$ cat config.mk
export PLATFORM = ihp-sg13g2
export DESIGN_NAME = dmem_arbiter_flat
export DESIGN_NICKNAME = d
export VERILOG_FILES = /design/src/rtl/dmem_arbiter_if.sv /design/src/rtl/dmem_arbiter.sv /design/src/flat_wrapper.sv
export SDC_FILE = /design/constraint.sdc
export NUM_CORES = 1
export LEC_CHECK = 0
export BUFFER_PORTS_ARGS = -buffer_cell sg13g2_buf_2
export CORE_MARGIN = 25
export CORE_UTILIZATION = 52
export CTS_CLUSTER_SIZE = 4
export DETAILED_ROUTE_END_ITERATION = 16
export PLACE_DENSITY = 0.87
export SLEW_MARGIN = 20
export SYNTH_ARGS = -nofsm -noshare
export SYNTH_HDL_FRONTEND = slang
export SYNTH_SLANG_ARGS = --single-unit
$ cat constraint.sdc
create_clock -name clk -period 4.7 [get_ports clk]
set_clock_uncertainty 0.15 [all_clocks]
set_input_delay 0.235 -clock clk [delete_from_list [all_inputs] [get_ports clk]]
set_output_delay 0.235 -clock clk [all_outputs]
set_load 0.01 [all_outputs]
$ cat src/rtl/dmem_arbiter_if.sv
// dmem_arbiter_if: two requester ports plus data-memory control bundle
interface dmem_arbiter_if;
    logic        req0, req1, we0, we1;
    logic [31:0] addr0, addr1, wdata0, wdata1;
    logic [2:0]  mask0, mask1;
    logic        ack0, ack1, err0, err1;
    logic [31:0] rdata0, rdata1;
    logic [31:0] mem_addr, mem_wdata, mem_rdata;
    logic        mem_wr, mem_rd;
    logic [2:0]  mem_mask;
    logic        busy;

    modport slave (
        input  req0, req1, we0, we1, addr0, addr1, wdata0, wdata1, mask0, mask1, mem_rdata,
        output ack0, ack1, err0, err1, rdata0, rdata1,
               mem_addr, mem_wdata, mem_wr, mem_rd, mem_mask, busy
    );

    modport master (
        output req0, req1, we0, we1, addr0, addr1, wdata0, wdata1, mask0, mask1, mem_rdata,
        input  ack0, ack1, err0, err1, rdata0, rdata1,
               mem_addr, mem_wdata, mem_wr, mem_rd, mem_mask, busy
    );
endinterface

$ cat src/rtl/dmem_arbiter.sv
// dmem_arbiter: round-robin two-port sequencer in front of the data memory
module dmem_arbiter #(
    parameter int MEM_WORDS  = 256,
    parameter bit RESET_PRIO = 1'b0
) (
    input logic clk,
    input logic rst,
    dmem_arbiter_if.slave bus
);
    typedef enum logic [1:0] {IDLE, ACCESS, RESP, ERR} state_t;

    state_t      state, state_nx;
    logic        ptr, gid, gnt, any_req, illegal, sel_we;
    logic [31:0] sel_addr, sel_wdata;
    logic [2:0]  sel_mask;

    always_comb begin
        any_req   = bus.req0 | bus.req1;
        gnt       = (bus.req0 & bus.req1) ? ptr : bus.req1;
        sel_we    = gnt ? bus.we1 : bus.we0;
        sel_addr  = gnt ? bus.addr1 : bus.addr0;
        sel_wdata = gnt ? bus.wdata1 : bus.wdata0;
        sel_mask  = gnt ? bus.mask1 : bus.mask0;
        illegal   = !(sel_mask inside {3'b000, 3'b001, 3'b010, 3'b100, 3'b101})
                  || (sel_we && sel_mask[2])
                  || (sel_mask == 3'b010 && sel_addr[1:0] != 2'b00)
                  || (sel_mask[1:0] == 2'b01 && sel_addr[0])
                  || (sel_addr[31:2] >= 30'(MEM_WORDS));
    end

    always_ff @(posedge clk or posedge rst) begin
        if (rst) state <= IDLE;
        else     state <= state_nx;
    end

    always_comb begin
        state_nx = (state == IDLE)   ? (any_req ? (illegal ? ERR : ACCESS) : IDLE) :
                   (state == ACCESS) ? RESP : IDLE;
    end

    always_comb begin
        bus.ack0 = (state == RESP || state == ERR) && !gid;
        bus.ack1 = (state == RESP || state == ERR) && gid;
        bus.err0 = (state == ERR) && !gid;
        bus.err1 = (state == ERR) && gid;
        bus.busy = (state == ACCESS) || (state == RESP);
    end

    // Rejected requests are latched too but never assert mem_wr/mem_rd
    always_ff @(posedge clk or posedge rst) begin
        if (rst) begin
            ptr           <= RESET_PRIO;
            gid           <= 1'b0;
            bus.mem_addr  <= '0;
            bus.mem_wdata <= '0;
            bus.mem_mask  <= '0;
            bus.mem_wr    <= 1'b0;
            bus.mem_rd    <= 1'b0;
            bus.rdata0    <= '0;
            bus.rdata1    <= '0;
        end else begin
            if (state == IDLE && any_req) begin
                gid           <= gnt;
                bus.mem_addr  <= sel_addr;
                bus.mem_wdata <= sel_wdata;
                bus.mem_mask  <= sel_mask;
                bus.mem_wr    <= !illegal && sel_we;
                bus.mem_rd    <= !illegal && !sel_we;
            end
            if (state == ACCESS) begin
                if (bus.mem_rd && !gid) bus.rdata0 <= bus.mem_rdata;
                if (bus.mem_rd && gid)  bus.rdata1 <= bus.mem_rdata;
                bus.mem_wr <= 1'b0;
                bus.mem_rd <= 1'b0;
            end
            if (state == RESP || state == ERR) ptr <= !gid;
        end
    end
endmodule
$ cat src/flat_wrapper.sv
// flat-port wrapper written by rule: the top's interface ports become plain ports
module dmem_arbiter_flat 
#(
    parameter int MEM_WORDS  = 256,
    parameter bit RESET_PRIO = 1'b0
)
  (clk, rst, bus_req0, bus_req1, bus_we0, bus_we1, bus_addr0, bus_addr1, bus_wdata0, bus_wdata1, bus_mask0, bus_mask1, bus_mem_rdata, bus_ack0, bus_ack1, bus_err0, bus_err1, bus_rdata0, bus_rdata1, bus_mem_addr, bus_mem_wdata, bus_mem_wr, bus_mem_rd, bus_mem_mask, bus_busy);
  dmem_arbiter_if bus_i ();
  input logic clk;
  input logic rst;
  input wire logic [$bits(bus_i.req0)-1:0] bus_req0;
  input wire logic [$bits(bus_i.req1)-1:0] bus_req1;
  input wire logic [$bits(bus_i.we0)-1:0] bus_we0;
  input wire logic [$bits(bus_i.we1)-1:0] bus_we1;
  input wire logic [$bits(bus_i.addr0)-1:0] bus_addr0;
  input wire logic [$bits(bus_i.addr1)-1:0] bus_addr1;
  input wire logic [$bits(bus_i.wdata0)-1:0] bus_wdata0;
  input wire logic [$bits(bus_i.wdata1)-1:0] bus_wdata1;
  input wire logic [$bits(bus_i.mask0)-1:0] bus_mask0;
  input wire logic [$bits(bus_i.mask1)-1:0] bus_mask1;
  input wire logic [$bits(bus_i.mem_rdata)-1:0] bus_mem_rdata;
  output wire logic [$bits(bus_i.ack0)-1:0] bus_ack0;
  output wire logic [$bits(bus_i.ack1)-1:0] bus_ack1;
  output wire logic [$bits(bus_i.err0)-1:0] bus_err0;
  output wire logic [$bits(bus_i.err1)-1:0] bus_err1;
  output wire logic [$bits(bus_i.rdata0)-1:0] bus_rdata0;
  output wire logic [$bits(bus_i.rdata1)-1:0] bus_rdata1;
  output wire logic [$bits(bus_i.mem_addr)-1:0] bus_mem_addr;
  output wire logic [$bits(bus_i.mem_wdata)-1:0] bus_mem_wdata;
  output wire logic [$bits(bus_i.mem_wr)-1:0] bus_mem_wr;
  output wire logic [$bits(bus_i.mem_rd)-1:0] bus_mem_rd;
  output wire logic [$bits(bus_i.mem_mask)-1:0] bus_mem_mask;
  output wire logic [$bits(bus_i.busy)-1:0] bus_busy;
  assign bus_i.req0 = bus_req0;
  assign bus_i.req1 = bus_req1;
  assign bus_i.we0 = bus_we0;
  assign bus_i.we1 = bus_we1;
  assign bus_i.addr0 = bus_addr0;
  assign bus_i.addr1 = bus_addr1;
  assign bus_i.wdata0 = bus_wdata0;
  assign bus_i.wdata1 = bus_wdata1;
  assign bus_i.mask0 = bus_mask0;
  assign bus_i.mask1 = bus_mask1;
  assign bus_i.mem_rdata = bus_mem_rdata;
  assign bus_ack0 = bus_i.ack0;
  assign bus_ack1 = bus_i.ack1;
  assign bus_err0 = bus_i.err0;
  assign bus_err1 = bus_i.err1;
  assign bus_rdata0 = bus_i.rdata0;
  assign bus_rdata1 = bus_i.rdata1;
  assign bus_mem_addr = bus_i.mem_addr;
  assign bus_mem_wdata = bus_i.mem_wdata;
  assign bus_mem_wr = bus_i.mem_wr;
  assign bus_mem_rd = bus_i.mem_rd;
  assign bus_mem_mask = bus_i.mem_mask;
  assign bus_busy = bus_i.busy;
  dmem_arbiter #(.MEM_WORDS(MEM_WORDS), .RESET_PRIO(RESET_PRIO)) u_core (.clk(clk), .rst(rst), .bus(bus_i));
endmodule
# After elaboration in Yosys (flattened, before gate mapping)

Cells that the tools add are included.

Flip-flop bits (word level): 137
Logic and storage cells: 63
Input bits: 172
Output and inout port bits: 138

Reductions and logical operators: 29
Mux-type cells: 13
Bitwise gates (word level): 2
Equality and inequality tests: 8
Order comparisons: 1

Operators by type and width:

| kind                  | number |
|---|---|
| $mux W32              | 2 |
| $ge A30 B9 Y1 const B | 1 |
| $logic_and A1 B1 Y1   | 12 |
| $mux W2               | 4 |
| $eq A3 B3 Y1 const B  | 2 |
| $logic_or A1 B1 Y1    | 6 |
| $mux W1               | 6 |
| $reduce_bool A5 Y1    | 1 |
| $eq A2 B1 Y1 const B  | 2 |
| $eq A2 B2 Y1 const B  | 2 |
| $logic_not A1 Y1      | 4 |
| $reduce_and A2 Y1     | 2 |
| $reduce_bool A2 Y1    | 2 |
| $eq A3 B1 Y1 const B  | 1 |
| $eq A3 B2 Y1 const B  | 1 |
| $logic_not A3 Y1      | 1 |
| $mux W3               | 1 |
| $logic_not A2 Y1      | 1 |
| $and A1 B1 Y1         | 1 |
| $or A1 B1 Y1          | 1 |

# Longest topological paths before layout

Gate-level depths: netlist (run 1).

Depth in word-level cells: 14
Depth in mapped cells: 7
Gate-level depth less buffers: 5

# Worst setup path after synthesis (run 1)

OpenSTA, ideal clock, no wires.

Kind: input -> register
Start point: in bus_addr1[28]
End point: reg, netlist name u_core.bus.mem_rd
Cell stages on the path: 5
Data arrival time: 1007 ps
Slack: 3426 ps
Cell sequence: or4_1 or4_1 or4_1 a22oi_1 a21o_1

Cells in the longest elaborated chain, start to end: 7

Ends and longest elaborated chain:

| item                | RTL line           | source |
|---|---|---|
| start, declared     | flat_wrapper.sv:16 | `input wire logic [$bits(bus_i.addr1)-1:0] bus_addr1;` |
| $mux W32            | dmem_arbiter.sv:21 | `sel_addr = gnt ? bus.addr1 : bus.addr0;` |
| $ge A30 B9 Y1       | dmem_arbiter.sv:28 | `\|\| (sel_addr[31:2] >= 30'(MEM_WORDS));` |
| $logic_or A1 B1 Y1  | dmem_arbiter.sv:28 |  |
| $logic_not A1 Y1    | dmem_arbiter.sv:68 | `bus.mem_rd <= !illegal && !sel_we;` |
| $logic_and A1 B1 Y1 | dmem_arbiter.sv:68 |  |
| $mux W1             | dmem_arbiter.sv:62 | `if (state == IDLE && any_req) begin` |
| $mux W1             | dmem_arbiter.sv:70 | `if (state == ACCESS) begin` |

No other way between the ends. The select of a mux whose other input is x is not followed.
A chain may end at the register's enable or synchronous reset.

# Final worst setup path (run 1)

Start point: in bus_req1
End point: reg, netlist name u_core.bus.mem_wdata[23]

Cells in the longest elaborated chain, start to end: 3

Ends and longest elaborated chain:

| item            | RTL line           | source |
|---|---|---|
| start, declared | flat_wrapper.sv:12 | `input wire logic [$bits(bus_i.req1)-1:0] bus_req1;` |
| $and A1 B1 Y1   | dmem_arbiter.sv:19 | `gnt = (bus.req0 & bus.req1) ? ptr : bus.req1;` |
| $mux W1         | dmem_arbiter.sv:19 |  |
| $mux W32        | dmem_arbiter.sv:22 | `sel_wdata = gnt ? bus.wdata1 : bus.wdata0;` |

Several ways; a longest one is shown, not always the timed one.

==> results of run 1 <==
[cells by family after synthesis]
logic type / after synthesis / synth area share
mux: 198 / 0.319
flops: 137 / 0.595
simple gates: 48 / 0.0427
buf+inv: 27 / 0.0319
compound gates: 11 / 0.00966
xor+xnor: 1 / 0.00129
[layer usage]
| layer | GRT usage | routed length [um] | up-vias |
|---|---|---|---|
| Metal1 | - | - | 2562 |
| Metal2 | 0.288 | 18400 | 2569 |
| Metal3 | 0.178 | 15200 | 106 |
| Metal4 | 0.00182 | 645 | 0 |
| Metal5 | 0 | 0 | - |
[stage by stage]
stage	cells	power [mW]	setup WS [ns]	cell area (um2)
floorplan	422	2.65	1.77	11300
global placement	759	3.03	2.56	14100
detailed placement	759	3.06	2.48	14100
CTS	877	4.53	2.20	16600
global route	881	4.68	2.04	16700
finish	881	4.54	2.17	16700
[worst max-delay path: stages]
cell           delay (ns)
dlygate4sd3_1        0.37
buf_2                0.10
nand2_1              0.09
buf_1                0.18
buf_1                0.22
buf_1                0.24
buf_1                0.24
buf_1                0.26
mux2_1               0.21
dlygate4sd3_1        0.38
mux2_1               0.12
[flip-flops by register name, indices dropped and copies added, names as in the netlist]
signal / count
u_core.gid: 1
u_core.bus.rdata0: 32
u_core.ptr: 1
u_core.bus.mem_addr: 32
u_core.state: 2
u_core.bus.mem_wdata: 32
u_core.bus.mem_mask: 3
u_core.bus.rdata1: 32
u_core.bus.mem_wr: 1
u_core.bus.mem_rd: 1
[cell usage after synthesis]
master and count:
nor2b_1 2, or3_1 1, nor2_1 8, or4_2 1, or2_1 1, o21ai_1 2, and2_1 7, buf_1 1
buf_2 13, nand3_1 2, xor2_1 1, nor2b_2 1, mux2_1 196, dfrbpq_1 137, nor4_1 6, or4_1 5
buf_8 9, a21o_1 2, nand4_1 2, a22oi_1 1, mux2_2 2, or2_2 1, nand2_1 4, inv_1 4
nor2_2 2, nor3_1 4, nand2b_2 1, a21oi_1 6
[final timing paths]
check                                         start                       end  slack [ns]  cells past startpoint
hold reg to reg            u_core.bus.mem_wdata[26]  u_core.bus.mem_wdata[26]        0.17                      1
min in group asynchronous                       rst     u_core.bus.rdata1[19]        0.19                      3
setup reg to reg                         u_core.ptr  u_core.bus.mem_wdata[23]        2.17                     10
setup / recovery                           bus_req1  u_core.bus.mem_wdata[23]        2.17                     11
hold / removal                       bus_wdata1[16]  u_core.bus.mem_wdata[16]        0.01                      3
max in group asynchronous                       rst  u_core.bus.mem_wdata[12]        3.27                      7
[power by group]
part           switching (mW)  total [mW]  internal (mW)
logic                   0.413       0.974          0.561
registers               0.119        2.12           2.00
clock network           0.427        1.44           1.01
[repair_timing]
action,4_1_cts,5_1_grt
hold buffers,60,4
gates resized for setup,0,0
endpoints found under the setup margin,0,0
hold endpoints to repair,82,3
[layout make-up]
class                   instances  share of cell area
clock buffers                  49              0.0900
multi-input cells             258               0.251
repair buffers                424               0.253
flip-flops and latches        137               0.402
clock inverters                 9             0.00293
inverters                       4             0.00130
==> out/qor.txt, run 1 <==
outcome - finished, violations left
failing checks - max-fanout violations
drt drc - 0
Routed WL - 34300 um
Finish-stage setup viols - 0
fin crit period - 2.53 ns
endpoints failing hold - 0
H-tree levels - 5
Max Clock Freq - 0.395 GHz
Die H - 197 um
Tapcell Cnt - 0
clock buffer depth - 3
Core ar. - 21000 um2
register area - 6710 um2
Synthesized Nets - 594
global-route wire length before repair - 48400 um
Gate Count Post-Synth - 422
detailed-route via count - 5237
Diodes inserted - 0
DRT iter0 DRCs - 333
WL/cell - 38.9 um
Critical Path Fanout Max - 8
FILL cells - 700
RePlAce Congestion - 0.612
startpoint types - input pin
initial antenna violation count - 0
Worst setup EP type - register
mapped cell area - 11300 um2
synth top area cells - dfrbpq_1 (60%), mux2_1 (32%), buf_8 (1.9%), buf_2 (1.0%), or4_1 (0.64%)
Cell Pwr Density - 272 nW/um2
vias in the first global route - 5650
clock transition at the registers of the reported paths - 0.03 ns
Worst Path Arrival - 2.63 ns
hpwl dp - 25400 um
WHS - 0.00974 ns
Finished Core Util - 0.794
Worst Tran Pin Value - 0.297 ns
Max Cap Viol - 0
Die ar. - 38900 um2
clk sinks - 137
Rel. slew slack - 0.881
Post-CTS Setup Repair Bufs - 0
share of the synthesized area in the top cell type - 0.595
crit path kind - input pin to register
number of max-fanout violations in the final report - 1
Synth cell types - 28
Root Driver - buf_8
area of the multi-input gates - 4200 um2
Clock Latency Late Sink - 0.36 ns
Synth area leader - dfrbpq_1
largest net degree at the start of global routing - 17
TritonCTS buffer count - 49
gr ovfl total - 0
Avg Vias per Cell - 5.94
TritonCTS clock tree - done
IO Count - 310
layout cell share with drive strength beyond 1 - 0.415
Leak Pwr - 454 nW
1st-pass router iterations - 4
Seq/Total Area, Yosys - 0.595
Yosys reg bits - 137
RSZ-0062 raised after global routing - no
# port buffers - 309
# rows - 38
fin crit share - 0.539
maximum vdd drop - 3.27 mV
GRT Overall Usage - 0.114
Synth-to-Final Area Change - 48.2%
commonest non-fill, non-tap cells in the layout - buf_2 (309), mux2_1 (196), dfrbpq_1 (137), dlygate4sd3_1 (64), buf_1 (51)
Starting Density - 0.536
max-slew violation count - 0
Layout Nets - 1046
syn avg cell area - 26.7 um2
setup TNS - 0 ns
worst min-delay path class - input pin to register
Die X - 197 um
Ys Warns - 1
Antenna Nets Post-Route - 0
Data required, critical path - 4.79 ns
most common cell after layout, fill and taps aside - buf_2
Power figures use the tool's default switching activity.
==> run 2, diff against run 1 <==
- ABC_AREA: default -> 1
- CORE_UTILIZATION: 52 -> 44
- PLACE_DENSITY: 0.87 -> 0.78
- clock period: 4.7 -> 2.2 ns (I/O delays scaled with it)
==> out/qor.txt, run 2 <==
Die H - 210 um (+6.6%)
Gate Count Post-Synth - 703 (+67%)
GR Layer Usage Metal2 - 0.335 (+0.0469)
Finished Layout Cells - 1285 (+46%)
dpl cells - 1056 (+39%)
synth top area cells - dfrbpq_1 (59%), o21ai_1 (12%), nand2_1 (9.9%), nor2_1 (4.7%), inv_1 (2.9%)
detailed-route via count - 7545 (+44%)
Avg Vias per Cell - 5.87 (-1.2%)
Core ar. - 25400 um2 (+21%)
Metal3 Track Usage GR - 0.153 (-0.0245)
Cell Pwr Density - 665 nW/um2 (+140%)
Layout Nets - 1450 (+39%)
GRT Overall Usage - 0.120 (+0.00649)
clock buffer depth - 3 (unchanged)
crit path kind - input pin to register
largest family of logic cells by synthesized area - simple AND/OR/NAND/NOR gates
WL/cell - 32.1 um (-18%)
outcome - finished, violations left
gr ovfl total - 0 (unchanged)
Synth cell types - 22 (-21%)
Rel. slew slack - 0.887 (+0.00601)
post-synthesis mux area share - 0.0144 (-0.305)
GR peak layer - Metal2
Seq/Total Area, Yosys - 0.593 (-0.00210)
DRT iter0 DRCs - 623 (+87%)
failing checks - max-fanout violations
Ys Warns - 1 (unchanged)
Yosys reg bits - 137 (unchanged)
Post-CTS Setup Repair Bufs - 0 (unchanged)
Max Cap Viol - 0 (unchanged)
simple logic cell fraction of the synthesized area - 0.184 (+0.141)
Critical Path Fanout Max - 8 (unchanged)
CP cell instances - dlygate4sd3_1 -> buf_2 -> buf_1 -> nand2_2 -> buf_1 -> buf_1 -> buf_1 -> buf_2 -> o21ai_1 -> o21ai_1 -> dlygate4sd3_1
Clock Latency Late Sink - 0.36 ns (about the same)
# port buffers - 309 (unchanged)
max-slew violation count - 0 (unchanged)
H-tree levels - 5 (unchanged)
Data required, critical path - 2.30 ns (-2.49 ns)
syn avg cell area - 16.1 um2 (-40%)
endpoints failing hold - 0 (unchanged)
clock transition at the registers of the reported paths - 0.03 ns (about the same)
post-synthesis compound-gate area fraction - 0.143 (+0.134)
IO Count - 310 (unchanged)
Worst path most repeated cell - buf_1
Antenna Nets Post-Route - 0 (unchanged)
share of the synthesized area in the top cell type - 0.593 (-0.00210)
drt drc - 0 (unchanged)
setup TNS - 0 ns (unchanged)
1st-pass router iterations - 5 (+1)
TritonCTS buffer count - 49 (unchanged)
DP Area - 14400 um2 (+1.9%)
Worst setup EP type - register
vias in the first global route - 7343 (+30%)
startpoint types - input pin
Worst Tran Pin Value - 0.282 ns (-0.0151 ns)
clk sinks - 137 (unchanged)
fin crit share - 0.967
Synth-to-Final Area Change - 65.6%
worst min-delay path class - input pin to register
ys flop type - dfrbpq_1
Die X - 210 um (+6.6%)
Synthesized Nets - 875 (+47%)
Tapcell Cnt - 0 (unchanged)
Die ar. - 44200 um2 (+14%)
top-count cell post-synth - o21ai_1
grt Metal4 use - 0.0155 (+0.0136)
layout cell share with drive strength beyond 1 - 0.288 (-0.127)
Starting Density - 0.446 (-0.0902)
Routed WL - 41200 um (+20%)
maximum vdd drop - 13.8 mV (+320%)
Finish-stage setup viols - 0 (unchanged)
largest net degree at the start of global routing - 17 (unchanged)
RSZ-0062 raised after global routing - no
TritonCTS clock tree - done
XOR/XNOR Fraction of Synth Area - 0.00128 (-0.00000455)
Leak Pwr - 622 nW (+37%)
Root Driver - buf_8
# rows - 42 (+11%)
Worst Path Arrival - 2.23 ns (-0.40 ns)
most common cell after layout, fill and taps aside - buf_2
delay-heaviest family, CP - buffers and inverters
most instantiated cells after synthesis - o21ai_1 (155), nand2_1 (154), dfrbpq_1 (137), nor2_1 (73), inv_1 (60)
global-route wire length before repair - 59300 um (+22%)
commonest non-fill, non-tap cells in the layout - buf_2 (315), dlygate4sd3_1 (171), o21ai_1 (155), nand2_1 (154), dfrbpq_1 (137)
Diodes inserted - 0 (unchanged)
buffer and inverter count on the worst path - 8 (unchanged)
initial antenna violation count - 0 (unchanged)
mapped cell area - 11300 um2 (+0.35%)
hpwl dp - 27400 um (+7.7%)
final instance area - 18700 um2 (+12%)
RePlAce Congestion - 0.600 (-2.0%)
Worst path max stage delay - 0.40 ns (+0.02 ns)
number of max-fanout violations in the final report - 1 (unchanged)
Synth area leader - dfrbpq_1
fin crit period - 2.13 ns
Max Clock Freq - 0.470 GHz
Critical-path top delay cell - dlygate4sd3_1
run 2: changes by cell type in the layout (fill, tap and decap cells not counted), moves of 55 or more:
cell           before  now
mux2_1            196    9
o21ai_1             2  155
nand2_1             4  154
inv_1              13   68
nor2_1              8   73
dlygate4sd3_1      64  171
run 2: area by class of cell:
class,count,area [um2]
sequential,137,6710
fill,1012,6650
timing repair buffer,567,6240
multi-input combinational,461,3880
clock buffer,49,1500
inverter,62,347
clock inverter,9,49.0
run 2: worst paths after layout:
kind / slack [ns] / cells after the start / endpoint / startpoint
worst max-delay path: 0.07 / 11 / u_core.bus.mem_wdata[19] / bus_req1
worst max register to register: 0.16 / 10 / u_core.bus.mem_wdata[19] / u_core.ptr
worst min-delay path: 0.08 / 8 / u_core.bus.mem_wr / bus_addr0[13]
max in group asynchronous: 0.92 / 6 / u_core.bus.mem_addr[19] / rst
worst min register to register: 0.14 / 2 / u_core.bus.rdata1[6] / u_core.bus.rdata1[6]
min in group asynchronous: 0.24 / 3 / u_core.bus.mem_wdata[7] / rst
run 2: per-stage QoR:
step           power, mW   util  worst slack [ns]  hold slack [ns]
2_1_floorplan       6.80      -             0.536           0.0845
3_3_place_gp        8.33  0.567             0.588            0.127
3_5_place_dp        8.42  0.567             0.529            0.130
4_1_cts             12.3  0.738             0.192           0.0551
5_1_grt             13.0  0.738            0.0149           0.0865
6_report            12.4  0.738            0.0719           0.0753
run 2: cells by family (layout without fill, tap and decap cells):
logic type             Yosys count  after routing
AND/OR/NAND/NOR                273            273
AO/OA/AOI/OAI                  178            178
flip-flops                     137            137
buffers and inverters          105            687
multiplexers                     9              9
XOR/XNOR                         1              1
run 2: report_power, final:
| group | switching (mW) | internal (mW) |
|---|---|---|
| Sequential | 0.456 | 5.03 |
| Combinational | 1.91 | 1.93 |
| Clock | 0.954 | 2.17 |
run 2: tightest hold or removal path: stages:
cell and delay, ns:
buf_2 0.05, nand2b_1 0.06, nand2_1 0.06, nand2_1 0.04, nor2_1 0.04, nor2b_1 0.07
nand3_1 0.06, a21oi_1 0.06
run 2: timing repair:
item                                    CTS  global route
endpoints found under the setup margin    0            10
hold buffers                            171             0
gates resized for setup                   0             2
hold endpoints to repair                135             0
run 2: layer usage:
layer	up-vias	wire length, um	part of all wire
Metal2	3641	22800	0.55
Metal1	3528	-	-
Metal3	374	15000	0.37
Metal4	2	3310	0.080
Metal5	-	1	0.000024
==> run 3, diff against run 2 <==
- CORE_UTILIZATION: 44 -> 30
- PLACE_DENSITY: 0.78 -> default
==> out/qor.txt, run 3 (synthesis results as in run 2) <==
TritonCTS clock tree - done
largest net degree at the start of global routing - 17 (unchanged)
Routed WL - 38400 um (-6.8%)
Worst Tran Pin Value - 0.299 ns (+0.0173 ns)
H-tree levels - 5 (unchanged)
vias in the first global route - 7332 (-0.15%)
Core ar. - 36600 um2 (+44%)
fin crit period - 2.04 ns (-0.0859 ns)
RSZ-0062 raised after global routing - no
Critical Path Fanout Max - 8 (unchanged)
Pwr Total - 12.3 mW (-0.95%)
clock buffer depth - 3 (unchanged)
Finished Core Util - 0.515 (-0.223)
RePlAce Congestion - 0.572 (-4.6%)
WL/cell - 29.7 um (-7.3%)
FILL cells - 2069 (+100%)
1st-pass router iterations - 4 (-1)
Starting Density - 0.309 (-0.136)
number of max-fanout violations in the final report - 1 (unchanged)
detailed-route via count - 7000 (-7.2%)
gr ovfl total - 0 (unchanged)
Worst setup EP type - register
Hold Crit Start - bus_req0
Die X - 244 um (+16%)
Synth-to-Final Area Change - 66.5%
hpwl dp - 29200 um (+6.4%)
global-route wire length before repair - 55700 um (-6.1%)
IO Count - 310 (unchanged)
max-slew violation count - 0 (unchanged)
worst min-delay path class - input pin to register
worst r2r src - u_core.ptr
Die ar. - 59600 um2 (+35%)
failing checks - negative hold slack, max-fanout violations
crit path kind - register to register
Tapcell Cnt - 0 (unchanged)
Layout Nets - 1457 (+0.48%)
Diodes inserted - 0 (unchanged)
worst setup path startpoint - u_core.ptr
GRT Overall Usage - 0.0838 (-0.0366)
Root Driver - buf_8
Leak Pwr - 1280 nW (+110%)
setup TNS - 0 ns (unchanged)
outcome - finished, violations left
drt drc - 0 (unchanged)
clock transition at the registers of the reported paths - 0.02 ns (about the same)
Max Cap Viol - 0 (unchanged)
endpoints failing hold - 1 (+1)
Avg Vias per Cell - 5.42 (-7.7%)
Worst Path Arrival - 2.14 ns (-0.09 ns)
Clock Latency Late Sink - 0.36 ns (about the same)
Finish-stage setup viols - 0 (unchanged)
clk sinks - 137 (unchanged)
Antenna Nets Post-Route - 0 (unchanged)
Die H - 244 um (+16%)
layout cell share with drive strength beyond 1 - 0.289 (+0.000762)
maximum vdd drop - 8.96 mV (-35%)
startpoint types - register
DRT iter0 DRCs - 548 (-12%)
DP Area - 14400 um2 (+0.28%)
# port buffers - 309 (unchanged)
initial antenna violation count - 0 (unchanged)
fin crit share - 0.928 (-0.0391)
Rel. slew slack - 0.881 (-0.00689)
# rows - 50 (+19%)
WHS - -0.00274 ns (-0.0780 ns)
final instance area - 18800 um2 (+0.55%)
Max Clock Freq - 0.490 GHz (+4.2%)
commonest non-fill, non-tap cells in the layout - buf_2 (316), dlygate4sd3_1 (175), o21ai_1 (155), nand2_1 (154), dfrbpq_1 (137)
most common cell after layout, fill and taps aside - buf_2
Cell Pwr Density - 655 nW/um2 (-1.5%)
TritonCTS buffer count - 49 (unchanged)
Data required, critical path - 2.29 ns (about the same)
run 3: final cells by class:
type	count	area [um2]	area share
multi-input cells	461	3880	0.206
clock inverters	9	49.0	0.00260
repair buffers	574	6340	0.337
clock buffers	49	1500	0.0799
flip-flops and latches	137	6710	0.356
inverters	62	347	0.0184
run 3: what timing repair did:
item / 4_1_cts / 5_1_grt
setup buffers: 0 / 0
setup endpoints to repair: 0 / 1
endpoints found under the hold margin: 137 / 0
resized for setup: 0 / 1
hold buffers: 175 / 0
run 3: layer usage:
layer / vias up / GRT usage / wire length, um
Metal5: - / 0 / 5
Metal4: 2 / 0.00403 / 1680
Metal3: 189 / 0.122 / 15600
Metal2: 3257 / 0.220 / 21100
Metal1: 3552 / - / -
run 3: critical path, stage by stage (launching register included):
cell	delay, ns
dfrbpq_1	0.18
inv_4	0.04
nand2_2	0.08
nand2_2	0.10
buf_1	0.16
buf_1	0.23
buf_2	0.19
buf_1	0.19
o21ai_1	0.11
o21ai_1	0.11
dlygate4sd3_1	0.39
run 3: final timing paths:
check / to / slack (ns) / cells past startpoint
setup reg to reg: u_core.bus.mem_wdata[7] / 0.16 / 10
hold reg to reg: u_core.bus.rdata0[5] / 0.13 / 2
hold / removal: u_core.state[0] / -0.003 / 4
min in group asynchronous: u_core.bus.mem_wdata[10] / 0.28 / 3
setup / recovery: u_core.bus.mem_wdata[7] / 0.16 / 10
max in group asynchronous: u_core.bus.mem_addr[15] / 0.97 / 6
run 3: where the power goes:
| group | internal, mW | total, mW | switching (mW) |
|---|---|---|---|
| combinational | 1.95 | 3.77 | 1.82 |
| sequential | 5.03 | 5.45 | 0.417 |
| clock | 2.16 | 3.11 | 0.942 |
| total | 9.14 | 12.3 | 3.18 |
run 3: through the flow:
stage / instances / hold WS (ns) / worst slack [ns]
2_1_floorplan: 703 / 0.0845 / 0.536
3_3_place_gp: 1059 / 0.127 / 0.584
3_5_place_dp: 1059 / 0.130 / 0.520
4_1_cts: 1292 / 0.00119 / 0.179
5_1_grt: 1292 / 0.0282 / 0.0279
6_report: 1292 / -0.00274 / 0.158
